File: src/rtl/elevator_pkg.sv
// Shared constants and types for the elevator button-panel front end.
package elevator_pkg;

  localparam int unsigned NUM_HALL_BUTTONS   = 12;
  localparam int unsigned NUM_CAR_BUTTONS    = 9;
  localparam int unsigned NUM_PANEL_CHANNELS = 30;

  // Channel index map: hall [11:0] -> 0..11, car-1 [9:1] -> 12..20, car-2 [9:1] -> 21..29
  localparam int unsigned HALL_BASE = 0;
  localparam int unsigned CAR1_BASE = HALL_BASE + NUM_HALL_BUTTONS;
  localparam int unsigned CAR2_BASE = CAR1_BASE + NUM_CAR_BUTTONS;

  localparam int unsigned CNT_W = 8;

  typedef enum logic {
    REQ_IDLE    = 1'b0,
    REQ_PENDING = 1'b1
  } req_state_e;

endpackage

File: src/rtl/button_channel.sv
// One button: 2-flop synchroniser, debounce, and request/timeout FSM.
module button_channel
  import elevator_pkg::*;
#(
  parameter int unsigned DEBOUNCE_CLKS = 4,
  parameter int unsigned ACK_TIMEOUT   = 16
) (
  input  logic clk,
  input  logic rst_n,
  input  logic i_raw,
  input  logic i_lamp,
  output logic o_pending,
  output logic o_drop_c
);

  localparam logic [CNT_W-1:0] DB_LAST  = CNT_W'(DEBOUNCE_CLKS - 1);
  localparam logic [CNT_W-1:0] AGE_LAST = CNT_W'(ACK_TIMEOUT - 1);

  logic             r_sync1;
  logic             r_sync2;
  logic             r_stable;
  logic [CNT_W-1:0] r_db_cnt;
  logic [CNT_W-1:0] r_age;
  req_state_e       r_state;

  req_state_e       w_state_nxt;
  logic [CNT_W-1:0] w_age_nxt;
  logic             w_drop;
  logic             w_accept;
  logic             w_press;

  // The debounced level changes on this edge; a press is that change going high
  assign w_accept = (r_sync2 != r_stable) && (r_db_cnt == DB_LAST);
  assign w_press  = w_accept && r_sync2;

  // Two-flop synchroniser for the asynchronous button line
  always_ff @(posedge clk or negedge rst_n) begin
    if (!rst_n) begin
      r_sync1 <= 1'b0;
      r_sync2 <= 1'b0;
    end else begin
      r_sync1 <= i_raw;
      r_sync2 <= r_sync1;
    end
  end

  // Debounce: accept a new level after DEBOUNCE_CLKS consecutive differing samples
  always_ff @(posedge clk or negedge rst_n) begin
    if (!rst_n) begin
      r_stable <= 1'b0;
      r_db_cnt <= '0;
    end else if (r_sync2 == r_stable) begin
      r_db_cnt <= '0;
    end else if (r_db_cnt == DB_LAST) begin
      r_stable <= r_sync2;
      r_db_cnt <= '0;
    end else begin
      r_db_cnt <= r_db_cnt + CNT_W'(1);
    end
  end

  // Request FSM state and age registers
  always_ff @(posedge clk or negedge rst_n) begin
    if (!rst_n) begin
      r_state <= REQ_IDLE;
      r_age   <= '0;
    end else begin
      r_state <= w_state_nxt;
      r_age   <= w_age_nxt;
    end
  end

  // Next-state: press opens a request, lamp acknowledges, age expiry drops (ack wins)
  always_comb begin
    w_state_nxt = r_state;
    w_age_nxt   = r_age;
    w_drop      = 1'b0;
    case (r_state)
      REQ_IDLE: begin
        if (w_press && !i_lamp) begin
          w_state_nxt = REQ_PENDING;
          w_age_nxt   = '0;
        end
      end
      REQ_PENDING: begin
        if (i_lamp) begin
          w_state_nxt = REQ_IDLE;
        end else if (r_age == AGE_LAST) begin
          w_state_nxt = REQ_IDLE;
          w_drop      = 1'b1;
        end else begin
          w_age_nxt = r_age + CNT_W'(1);
        end
      end
      default: w_state_nxt = REQ_IDLE;
    endcase
  end

  assign o_pending = (r_state == REQ_PENDING);
  assign o_drop_c  = w_drop;

endmodule

File: src/rtl/elevator_button_panel.sv
// Button-panel front end: 30 independent channels plus registered drop indicator.
module elevator_button_panel
  import elevator_pkg::*;
#(
  parameter int unsigned DEBOUNCE_CLKS = 4,
  parameter int unsigned ACK_TIMEOUT   = 16
) (
  input  logic                        clk,
  input  logic                        reset,
  input  logic [NUM_HALL_BUTTONS-1:0] rawHallButton,
  input  logic [9:1]                  rawCarButton1,
  input  logic [9:1]                  rawCarButton2,
  input  logic [NUM_HALL_BUTTONS-1:0] currentRealFloorButton,
  input  logic [9:1]                  currentInternalButton1,
  input  logic [9:1]                  currentInternalButton2,
  output logic [NUM_HALL_BUTTONS-1:0] newRealFloorButton,
  output logic [9:1]                  newInternalButton1,
  output logic [9:1]                  newInternalButton2,
  output logic                        dropPulse
);

  logic [NUM_PANEL_CHANNELS-1:0] w_raw;
  logic [NUM_PANEL_CHANNELS-1:0] w_lamp;
  logic [NUM_PANEL_CHANNELS-1:0] w_pending;
  logic [NUM_PANEL_CHANNELS-1:0] w_drop;
  logic                          r_drop_pulse;

  // Flatten the three buses into the channel index map
  assign w_raw  = {rawCarButton2, rawCarButton1, rawHallButton};
  assign w_lamp = {currentInternalButton2, currentInternalButton1, currentRealFloorButton};

  for (genvar g = 0; g < NUM_PANEL_CHANNELS; g++) begin : g_ch
    button_channel #(
      .DEBOUNCE_CLKS (DEBOUNCE_CLKS),
      .ACK_TIMEOUT   (ACK_TIMEOUT)
    ) u_ch (
      .clk       (clk),
      .rst_n     (reset),
      .i_raw     (w_raw[g]),
      .i_lamp    (w_lamp[g]),
      .o_pending (w_pending[g]),
      .o_drop_c  (w_drop[g])
    );
  end

  // Register the OR of all per-channel drop flags
  always_ff @(posedge clk or negedge reset) begin
    if (!reset) r_drop_pulse <= 1'b0;
    else        r_drop_pulse <= |w_drop;
  end

  assign newRealFloorButton = w_pending[CAR1_BASE-1:HALL_BASE];
  assign newInternalButton1 = w_pending[CAR2_BASE-1:CAR1_BASE];
  assign newInternalButton2 = w_pending[NUM_PANEL_CHANNELS-1:CAR2_BASE];
  assign dropPulse          = r_drop_pulse;

endmodule

File: config.mk
export PLATFORM = asap7
export DESIGN_NAME = elevator_button_panel
export DESIGN_NICKNAME = d
export VERILOG_FILES = /design/src/rtl/elevator_pkg.sv /design/src/rtl/button_channel.sv /design/src/rtl/elevator_button_panel.sv
export SDC_FILE = /design/constraint.sdc
export NUM_CORES = 1
export LEC_CHECK = 0
export BUFFER_PORTS_ARGS = -buffer_cell BUFx2_ASAP7_75t_R
export CAP_MARGIN = 20
export CORE_MARGIN = 1
export CORE_UTILIZATION = 25
export CORNER = WC
export CTS_CLUSTER_DIAMETER = 10
export DETAILED_ROUTE_END_ITERATION = 12
export PLACE_DENSITY = 0.42
export SLEW_MARGIN = 20
export SYNTH_ARGS = -nofsm -noshare
export SYNTH_HDL_FRONTEND = slang
export SYNTH_HIERARCHICAL = 1
export SYNTH_MINIMUM_KEEP_SIZE = 0
export SYNTH_SLANG_ARGS = --single-unit
File: constraint.sdc
# times in ps, capacitances in fF
create_clock -name clk -period 418 [get_ports clk]
set_input_delay 0 -clock clk [delete_from_list [all_inputs] [get_ports clk]]
set_output_delay 0 -clock clk [all_outputs]
set_load 0.5 [all_outputs]
==> results.ini, run 1 <==
[critical_path]
worst_path_cell_trace=OR4x1 > NOR2x1 > AND5x1 > OR4x1 > OR5x1 > OR4x1
critical_path.max_stage_delay_ps=87
required_ps=535
critical_path_stages=6
cp.arrival_ps=517
timing.reg2reg.worst_path_depth=6
critical_path.startpoint_type=register
r2r_start=g_ch[8].u_ch/r_age[3]
timing.critical_path.slowest_stage_cell=DFFASRHQNx1_ASAP7_75t_R
crit_buf_inv=0
startpoint=g_ch[8].u_ch/r_age[3]
crit_path_end=dropPulse
worstReg2RegEnd=dropPulse
critical_path.top_delay_family=simple AND/OR/NAND/NOR gates
worst-path-max-fanout=3
timing.setup.critical_path_class=register to register
timing.reg2reg.setup_slack_ps=17
cp_common_cell=OR4x1_ASAP7_75t_R
setup.worst_path.end_class=register

[global_routing]
grt_pass1_vias=29000
globalRouteOverflowTotal=0
grt_first_pass_wirelength_mm=14.5
maximum_number_of_pins_on_one_net_before_global_route_repair=65
grt_usage=0.0537

[sta]
slew_viol_final=0
fin_skew_ps=13.0
fin_crit_ps=401
hold_viol_final=0
grt_setup_unrepaired=false
worstMarginPinSlew_ps=206
min_period_over_period=0.959
peak_freq_mhz=2490
fin_setup_tns_ps=0
timing.max_slew.rel_slack=0.356
worst_slack_ps=17.2
timing.final.setup_violations=0

[final_layout]
num-nets-final=4371
filler_cell_count=8588
fin_cells=4741
final-seq-area_um2=228
multi_input_area_um2=204
finish.instance_area_um2=570
area.growth.synth_to_final_pct=25.8
share_of_post_route_cells_with_drive_strength_above_1=0.352
antennaDiodeCount=0

[pwr]
power_frac_seq=0.330
total_leakage_power_uw=6.22
cell_internal_pwr_uw=2720
peakVddDrop_uv=5570
power.density_cell_area_nw_per_um2=7000
share_comb_of_total_power=0.263
p_sw_uw=1260
power.clock.fraction=0.407
switching_share=0.317

[synthesis]
ys_seq_elements=601
synth_top_area_cells=DFFASRHQNx1_ASAP7_75t_R (50%), AND2x2_ASAP7_75t_R (4.6%), AND3x1_ASAP7_75t_R (4.5%)
synthDominantCellAreaShare=0.503
ys_dominant_reg_cell=DFFASRHQNx1_ASAP7_75t_R
ys_async_sr_fraction=1.00
netlist_instances=2986
synthTopCellsByCount=DFFASRHQNx1_ASAP7_75t_R (601), INVx1_ASAP7_75t_R (448), AND2x2_ASAP7_75t_R (237)
library_cells_used_by_synthesis=32
synth_area_um2=453
synth_largest_area_cell=DFFASRHQNx1_ASAP7_75t_R
synth.avg_cell_area_um2=0.152
synth.yosys.seq_area_share=0.503
ys_warn_count=62
yosys.cell_count.top_type=DFFASRHQNx1_ASAP7_75t_R

[place]
dpl-instance-area_um2=522
dp_hpwl_mm=6.21
dp.cells=4389
gp_congestion=0.538
pre_cts_setup_slack_ps=-6.17
port_buffers=92

[route]
ant_nets=0
vias_per_cell=6.64
m2_length_mm=4.05
remaining_drc_errors=0
via_count=31500
routed_wl_per_cell_um=1.90
dr_wl_m3_mm=4.32
detailedRoute.firstIterationViolations=778
m4_wirelength_um=408
detail_route.first_pass.iterations=4
postRouteWirelength_mm=8.99

[clocking]
clk_transition_reported_paths_ps=20
h_tree_lvls=2
tritoncts_num_sinks=601
clk_root_buffer_cell=BUFx16f_ASAP7_75t_R
clock_tree_from_tritoncts=built
clock_latency_of_the_later_clocked_register_in_the_worst_skew_pair_ps=127
cts_buffer_depth=3
cts_made_buffers=50

[status]
status=finished, final reports clean

[floorplan]
floorplan.die.width_um=44.6
std_cell_rows=157
area_of_the_die_um2=1990
core_area_um2=1800
number_of_top_level_pins=93
die_h_um=44.6
initial_core_util=0.251

[worst_hold_path]
holdCritPathClass=input port to register

[flow_run]
maxCapViolCount=0

[worst min-delay path by stage]
stage,startpoint,endpoint,cells after the start
detailed placement,rawHallButton[0],g_ch[0].u_ch/r_sync1,1
global route,currentInternalButton2[6],g_ch[26].u_ch/r_age[1],6
floorplan,reset,dropPulse,0
global placement,rawHallButton[7],g_ch[7].u_ch/r_sync1,1
CTS,currentInternalButton1[2],g_ch[13].u_ch/r_age[1],6
finish,currentInternalButton2[4],g_ch[24].u_ch/o_pending,6
[sequential cells by signal (all words and copies together) (netlist names)]
| register | flops |
|---|---|
| g_ch.u_ch/r_stable | 30 |
| g_ch.u_ch/r_db_cnt | 240 |
| g_ch.u_ch/r_sync1 | 30 |
| g_ch.u_ch/r_age | 240 |
| dropPulse | 1 |
| g_ch.u_ch/r_sync2 | 30 |
| g_ch.u_ch/o_pending | 30 |
[area by class of cell]
cell class	count	area share
flip-flops and latches	601	0.399
multi-input cells	1899	0.358
repair buffers	707	0.0916
tie cells	601	0.0461
clock buffers	65	0.0413
inverters	449	0.0345
well taps	393	0.0201
clock inverters	26	0.00943
[through the flow]
step            util  total power [uW]  hold slack (ps)
5_1_grt        0.316              4160             8.94
3_5_place_dp   0.290              2360             6.88
4_1_cts        0.316              4040            0.403
3_3_place_gp   0.290              2360             6.68
2_1_floorplan      -              2070            -28.2
6_report       0.316              3990             15.9
[cell families after synthesis]
family,after synthesis,synth area share
flops,601,0.503
xor+xnor,120,0.0425
buf+inv,456,0.0449
compound gates,563,0.161
simple gates,1215,0.246
other cells,31,0.00299
[power by group through the flow]
stage,Clock (uW),Combinational (uW),Sequential (uW)
2_1_floorplan,0,623,1450
3_3_place_gp,0,1020,1340
3_5_place_dp,0,1020,1330
4_1_cts,1670,1060,1320
5_1_grt,1720,1120,1330
6_report,1630,1050,1320
[routing by layer]
metal  share of wire  vias to the layer above  GRT usage
M3              0.48                      651      0.106
M5             0.024                        0     0.0105
M7                 0                        -          0
M6                 0                        0          0
M2              0.45                    18300      0.133
M4             0.045                      155     0.0128
M1                 -                    12400          -
[what timing repair did]
action                                  4_1_cts  5_1_grt
cloned                                        0        1
hold endpoints to repair                    837        0
setup buffers                                 4        2
pin swaps                                     6        9
endpoints found under the setup margin        1        1
hold buffers                                254        0
[placed cells by master (no fill, tap or decap), drive strengths merged, types with 37 or more instances in the layout]
master     synthesis  layout
XOR2             120     120
OR5               63      63
OR3               97      97
OR4               37      37
OR2               65      65
AOI21             60      61
AO21             141     141
DFFASRHQN        601     601
NAND2            121     121
INV              449     465
OAI21             63      63
NOR2             206     206
OA22              56      56
BUF                7     772
AO221            122     122
AND2             237     237
AND4             150     150
AND3             233     233
TIEHI             31     601
[worst register-to-register path: stages, from the launching register on]
cell                     delay, ps
DFFASRHQNx1_ASAP7_75t_R         87
OR4x1_ASAP7_75t_R               44
NOR2x1_ASAP7_75t_R              25
AND5x1_ASAP7_75t_R              36
OR4x1_ASAP7_75t_R               66
OR5x1_ASAP7_75t_R               76
OR4x1_ASAP7_75t_R               56
No activity file was read; power rests on OpenSTA's default activity.
==> run 2: changes to the inputs <==
Settings changed: CORE_UTILIZATION 25 to 50, PLACE_DENSITY 0.42 to 0.71.
==> results.ini, run 2 (synthesis results as in run 1) <==
[critical_path]
critical_path.max_stage_delay_ps=106
worst-path-max-fanout=9
startpoint=g_ch[26].u_ch/r_age[3]
critical_path.startpoint_type=register
crit_buf_inv=1
timing.setup.critical_path_class=register to register
cp.arrival_ps=508
r2r_start=g_ch[26].u_ch/r_age[3]
worst_path_cell_trace=OR4x1 > BUFx2 > OA31x2 > AOI21x1 > AO221x2
timing.critical_path.slowest_stage_cell=DFFASRHQNx1_ASAP7_75t_R
critical_path.top_delay_family=compound AO/OA/AOI/OAI gates
required_ps=518
setup.worst_path.end_class=register

[route]
via_count=31600
remaining_drc_errors=0
vias_per_cell=6.89
detailedRoute.firstIterationViolations=939
routed_wl_per_cell_um=1.71
ant_nets=0
detail_route.first_pass.iterations=4
postRouteWirelength_mm=7.86

[sta]
min_period_over_period=0.976
worstMarginPinSlew_ps=149
fin_crit_ps=408
timing.final.setup_violations=0
fin_skew_ps=13.4
slew_viol_final=0
fin_setup_tns_ps=0
hold_viol_final=0
timing.max_slew.rel_slack=0.535
grt_setup_unrepaired=true
fin_worst_hold_slack_ps=6.63
peak_freq_mhz=2450

[pwr]
power_frac_seq=0.378
total_leakage_power_uw=5.93
share_comb_of_total_power=0.311
power.clock.fraction=0.311
power.density_cell_area_nw_per_um2=6240
p_total_uw=3450
switching_share=0.333
peakVddDrop_uv=3070
cell_internal_pwr_uw=2300
p_sw_uw=1150

[clocking]
clk_root_buffer_cell=BUFx8_ASAP7_75t_R
clk_transition_reported_paths_ps=26
cts_made_buffers=38
h_tree_lvls=2
cts_buffer_depth=3
clock_tree_from_tritoncts=built
clock_latency_of_the_later_clocked_register_in_the_worst_skew_pair_ps=136
tritoncts_num_sinks=601

[floorplan]
core_area_um2=901
std_cell_rows=111
floorplan.die.width_um=32.1
initial_core_util=0.503
die_h_um=32.1
number_of_top_level_pins=93
area_of_the_die_um2=1030

[final_layout]
antennaDiodeCount=0
post-route-util=0.614
num-nets-final=4347
share_of_post_route_cells_with_drive_strength_above_1=0.346
mostFrequentLayoutCell=BUFx2_ASAP7_75t_R
most-common-layout-cells=BUFx2_ASAP7_75t_R (685), DFFASRHQNx1_ASAP7_75t_R (601), TIEHIx1_ASAP7_75t_R (601), INVx1_ASAP7_75t_R (448), AND2x2_ASAP7_75t_R (237)
filler_cell_count=4716
reg_top3=g_ch.u_ch/r_age x240, g_ch.u_ch/r_db_cnt x240
area.growth.synth_to_final_pct=22.1
finish.instance_area_um2=553

[place]
dp_hpwl_mm=5.46
gp_congestion=0.562
port_buffers=92
dpl-instance-area_um2=517

[global_routing]
grt_pass1_vias=28800
grt_usage=0.0908
grt_first_pass_wirelength_mm=13.1
maximum_number_of_pins_on_one_net_before_global_route_repair=55
globalRouteOverflowTotal=0

[worst_hold_path]
holdCritPathClass=input port to async pin

[flow_run]
maxCapViolCount=0

[status]
status=finished, final reports clean

-- run 2: per-layer routing --
layer | wire, um | up-vias | track usage
M4 | 589 | 118 | 0.0150
M6 | 0 | 0 | 0
M2 | 3100 | 17900 | 0.224
M3 | 4030 | 1286 | 0.192
M1 | - | 12400 | -
M5 | 133 | 0 | 0.0125
M7 | 0 | - | 0
-- run 2: worst reg2reg max path: cells and delay by family, from the launching register on --
| kind | cells | stage delay, ps |
|---|---|---|
| AO/OA/AOI/OAI | 3 | 159 |
| flip-flops | 1 | 106 |
| AND/OR/NAND/NOR | 1 | 71 |
| buffers and inverters | 1 | 37 |
-- run 2: repair_timing --
action / CTS / global route
hold buffers: 263 / 0
cloned: 0 / 2
endpoints found under the setup margin: 3 / 7
setup buffers: 1 / 9
pin swaps: 3 / 12
hold endpoints to repair: 637 / 0
-- run 2: final timing paths --
path / end / slack [ps] / cells after the start
setup / recovery: g_ch[26].u_ch/r_age[5] / 10 / 5
hold / removal: g_ch[7].u_ch/r_db_cnt[1] / 7 / 5
setup reg to reg: g_ch[26].u_ch/r_age[5] / 10 / 5
hold reg to reg: g_ch[16].u_ch/r_sync2 / 65 / 1
max in group asynchronous: g_ch[12].u_ch/r_db_cnt[5] / 332 / 5
min in group clk: g_ch[24].u_ch/o_pending / 9 / 7
-- run 2: area by class of cell --
cell class,count,area [um^2],share of cell area
Sequential cell,601,228,0.412
Multi-Input combinational cell,1900,204,0.369
Timing Repair Buffer,694,51.3,0.0927
Tie cell,601,26.3,0.0475
Inverter,449,19.7,0.0356
Clock buffer,58,15.1,0.0273
Tap cell,278,8.11,0.0147
Clock inverter,10,0.948,0.00171
-- run 2: through the flow --
| step | std cells | setup slack [ps] |
|---|---|---|
| 3_3_place_gp | 4248 | 9.80 |
| 6_report | 4591 | 10.2 |
| 2_1_floorplan | 3556 | 4.50 |
| 3_5_place_dp | 4248 | 5.90 |
| 5_1_grt | 4591 | -2.41 |
| 4_1_cts | 4580 | 0.509 |
-- run 2: power by group through the flow --
stage / logic, uW / clock network [uW] / registers [uW]
finish: 1070 / 1070 / 1310
global route: 1130 / 1130 / 1320
CTS: 1070 / 1090 / 1310
detailed placement: 1030 / 0 / 1320
global placement: 1020 / 0 / 1320
floorplan: 623 / 0 / 1450
==> run 3: changes to the inputs <==
Settings changed: MAX_ROUTING_LAYER set to M5.
==> results.ini, run 3 (synthesis results as in run 1) <==
[status]
status=finished, final reports clean

[critical_path]
setup.worst_path.end_class=register
worst-path-max-fanout=9
timing.setup.critical_path_class=register to register
required_ps=519
critical_path.startpoint_type=register
cp.arrival_ps=511

[clocking]
clk_transition_reported_paths_ps=23
cts_made_buffers=39
clock_tree_from_tritoncts=built
tritoncts_num_sinks=601
clk_root_buffer_cell=BUFx8_ASAP7_75t_R
h_tree_lvls=2
cts_buffer_depth=3
clock_latency_of_the_later_clocked_register_in_the_worst_skew_pair_ps=137

[final_layout]
most-common-layout-cells=BUFx2_ASAP7_75t_R (702), DFFASRHQNx1_ASAP7_75t_R (601), TIEHIx1_ASAP7_75t_R (601), INVx1_ASAP7_75t_R (448), AND2x2_ASAP7_75t_R (237)
fin_cells=4612
final-seq-area_um2=228
antennaDiodeCount=0
share_of_post_route_cells_with_drive_strength_above_1=0.349
filler_cell_count=4754
mostFrequentLayoutCell=BUFx2_ASAP7_75t_R
area.growth.synth_to_final_pct=22.4
finish.instance_area_um2=555
num-nets-final=4366
reg_top3=g_ch.u_ch/r_age x240, g_ch.u_ch/r_db_cnt x240
multi_input_area_um2=204
post-route-util=0.616

[sta]
worstMarginPinSlew_ps=175
min_period_over_period=0.982
hold_viol_final=0
fin_skew_ps=14.5
grt_setup_unrepaired=true
slew_viol_final=0
fin_crit_ps=411
timing.max_slew.rel_slack=0.452
peak_freq_mhz=2440
timing.final.setup_violations=0
fin_setup_tns_ps=0

[pwr]
power.density_cell_area_nw_per_um2=6230
power.clock.fraction=0.312
p_total_uw=3460
total_leakage_power_uw=5.96
p_sw_uw=1170
cell_internal_pwr_uw=2280
peakVddDrop_uv=3280
share_comb_of_total_power=0.310
power_frac_seq=0.378
switching_share=0.338

[floorplan]
floorplan.die.width_um=32.1
initial_core_util=0.503
number_of_top_level_pins=93
core_area_um2=901
std_cell_rows=111
area_of_the_die_um2=1030
die_h_um=32.1

[global_routing]
grt_first_pass_wirelength_mm=13.4
grt_usage=0.121
globalRouteOverflowTotal=0
maximum_number_of_pins_on_one_net_before_global_route_repair=62
grt_pass1_vias=29200

[place]
dp.cells=4244
dp_hpwl_mm=5.48
dpl-instance-area_um2=517
port_buffers=92
gp_congestion=0.601

[route]
detail_route.first_pass.iterations=4
via_count=31600
remaining_drc_errors=0
routed_wl_per_cell_um=1.72
ant_nets=0
vias_per_cell=6.85
detailedRoute.firstIterationViolations=905
postRouteWirelength_mm=7.93

[flow_run]
maxCapViolCount=0

[worst_hold_path]
holdCritPathClass=input port to register

[run 3: changes by cell type in the layout (fill, tap and decap cells not counted), moves of 2 or more]
| cell | change |
|---|---|
| BUFx10_ASAP7_75t_R | -3 |
| BUFx2_ASAP7_75t_R | +17 |
| BUFx5_ASAP7_75t_R | -4 |
| INVx3_ASAP7_75t_R | +6 |
| BUFx3_ASAP7_75t_R | +2 |
| INVx5_ASAP7_75t_R | -2 |
| BUFx6f_ASAP7_75t_R | +2 |
[run 3: path summary, 6_finish.rpt]
path	start	endpoint	slack [ps]	cells after the start
max	g_ch[8].u_ch/r_age[0]	g_ch[8].u_ch/r_age[5]	7	5
min	currentRealFloorButton[10]	g_ch[10].u_ch/o_pending	8	7
min reg2reg	g_ch[26].u_ch/r_sync1	g_ch[26].u_ch/r_sync2	63	1
max in group asynchronous	reset	g_ch[22].u_ch/r_db_cnt[5]	179	8
max reg2reg	g_ch[8].u_ch/r_age[0]	g_ch[8].u_ch/r_age[5]	7	5
min in group asynchronous	reset	g_ch[2].u_ch/o_pending	18	6
[run 3: metal layers]
metal / GRT usage / wire [um] / vias up
M1: - / - / 12400
M2: 0.230 / 3170 / 17900
M3: 0.194 / 4050 / 1165
M4: 0.0142 / 572 / 127
M5: 0.0143 / 147 / 0
M6: - / 0 / 0
M7: - / 0 / -
[run 3: power by group through the flow]
stage	Clock, uW	Sequential [uW]	Combinational [uW]
floorplan	0	1450	623
global placement	0	1320	1020
detailed placement	0	1320	1030
CTS	1100	1310	1070
global route	1140	1320	1130
finish	1080	1310	1070
[run 3: layout make-up]
cell class | instances | area share
Clock buffer | 54 | 0.0262
Clock inverter | 17 | 0.00363
Inverter | 449 | 0.0354
Multi-Input combinational cell | 1899 | 0.367
Sequential cell | 601 | 0.411
Tap cell | 278 | 0.0146
Tie cell | 601 | 0.0474
Timing Repair Buffer | 713 | 0.0949
[run 3: per-stage QoR]
stage                     worst slack (ps)  hold slack (ps)
after CTS                            -1.31            0.163
final                                 7.36             7.92
after detailed placement              3.41             6.89
after global routing                 -5.13             2.62
after floorplan                       4.50            -28.2
after global placement                11.1             6.68
[run 3: repair_timing]
item | CTS | global route
setup buffers | 8 | 18
hold endpoints to repair | 869 | 0
endpoints found under the setup margin | 2 | 1
hold buffers | 270 | 0
pin swaps | 8 | 13
cloned | 1 | 0
[run 3: worst max-delay path, cell delays in order, from the launching register on]
cell and delay [ps]:
DFFASRHQNx1_ASAP7_75t_R 92, OR4x1_ASAP7_75t_R 70, BUFx2_ASAP7_75t_R 47, OA31x2_ASAP7_75t_R 47, AOI21x1_ASAP7_75t_R 54, AO221x2_ASAP7_75t_R 63
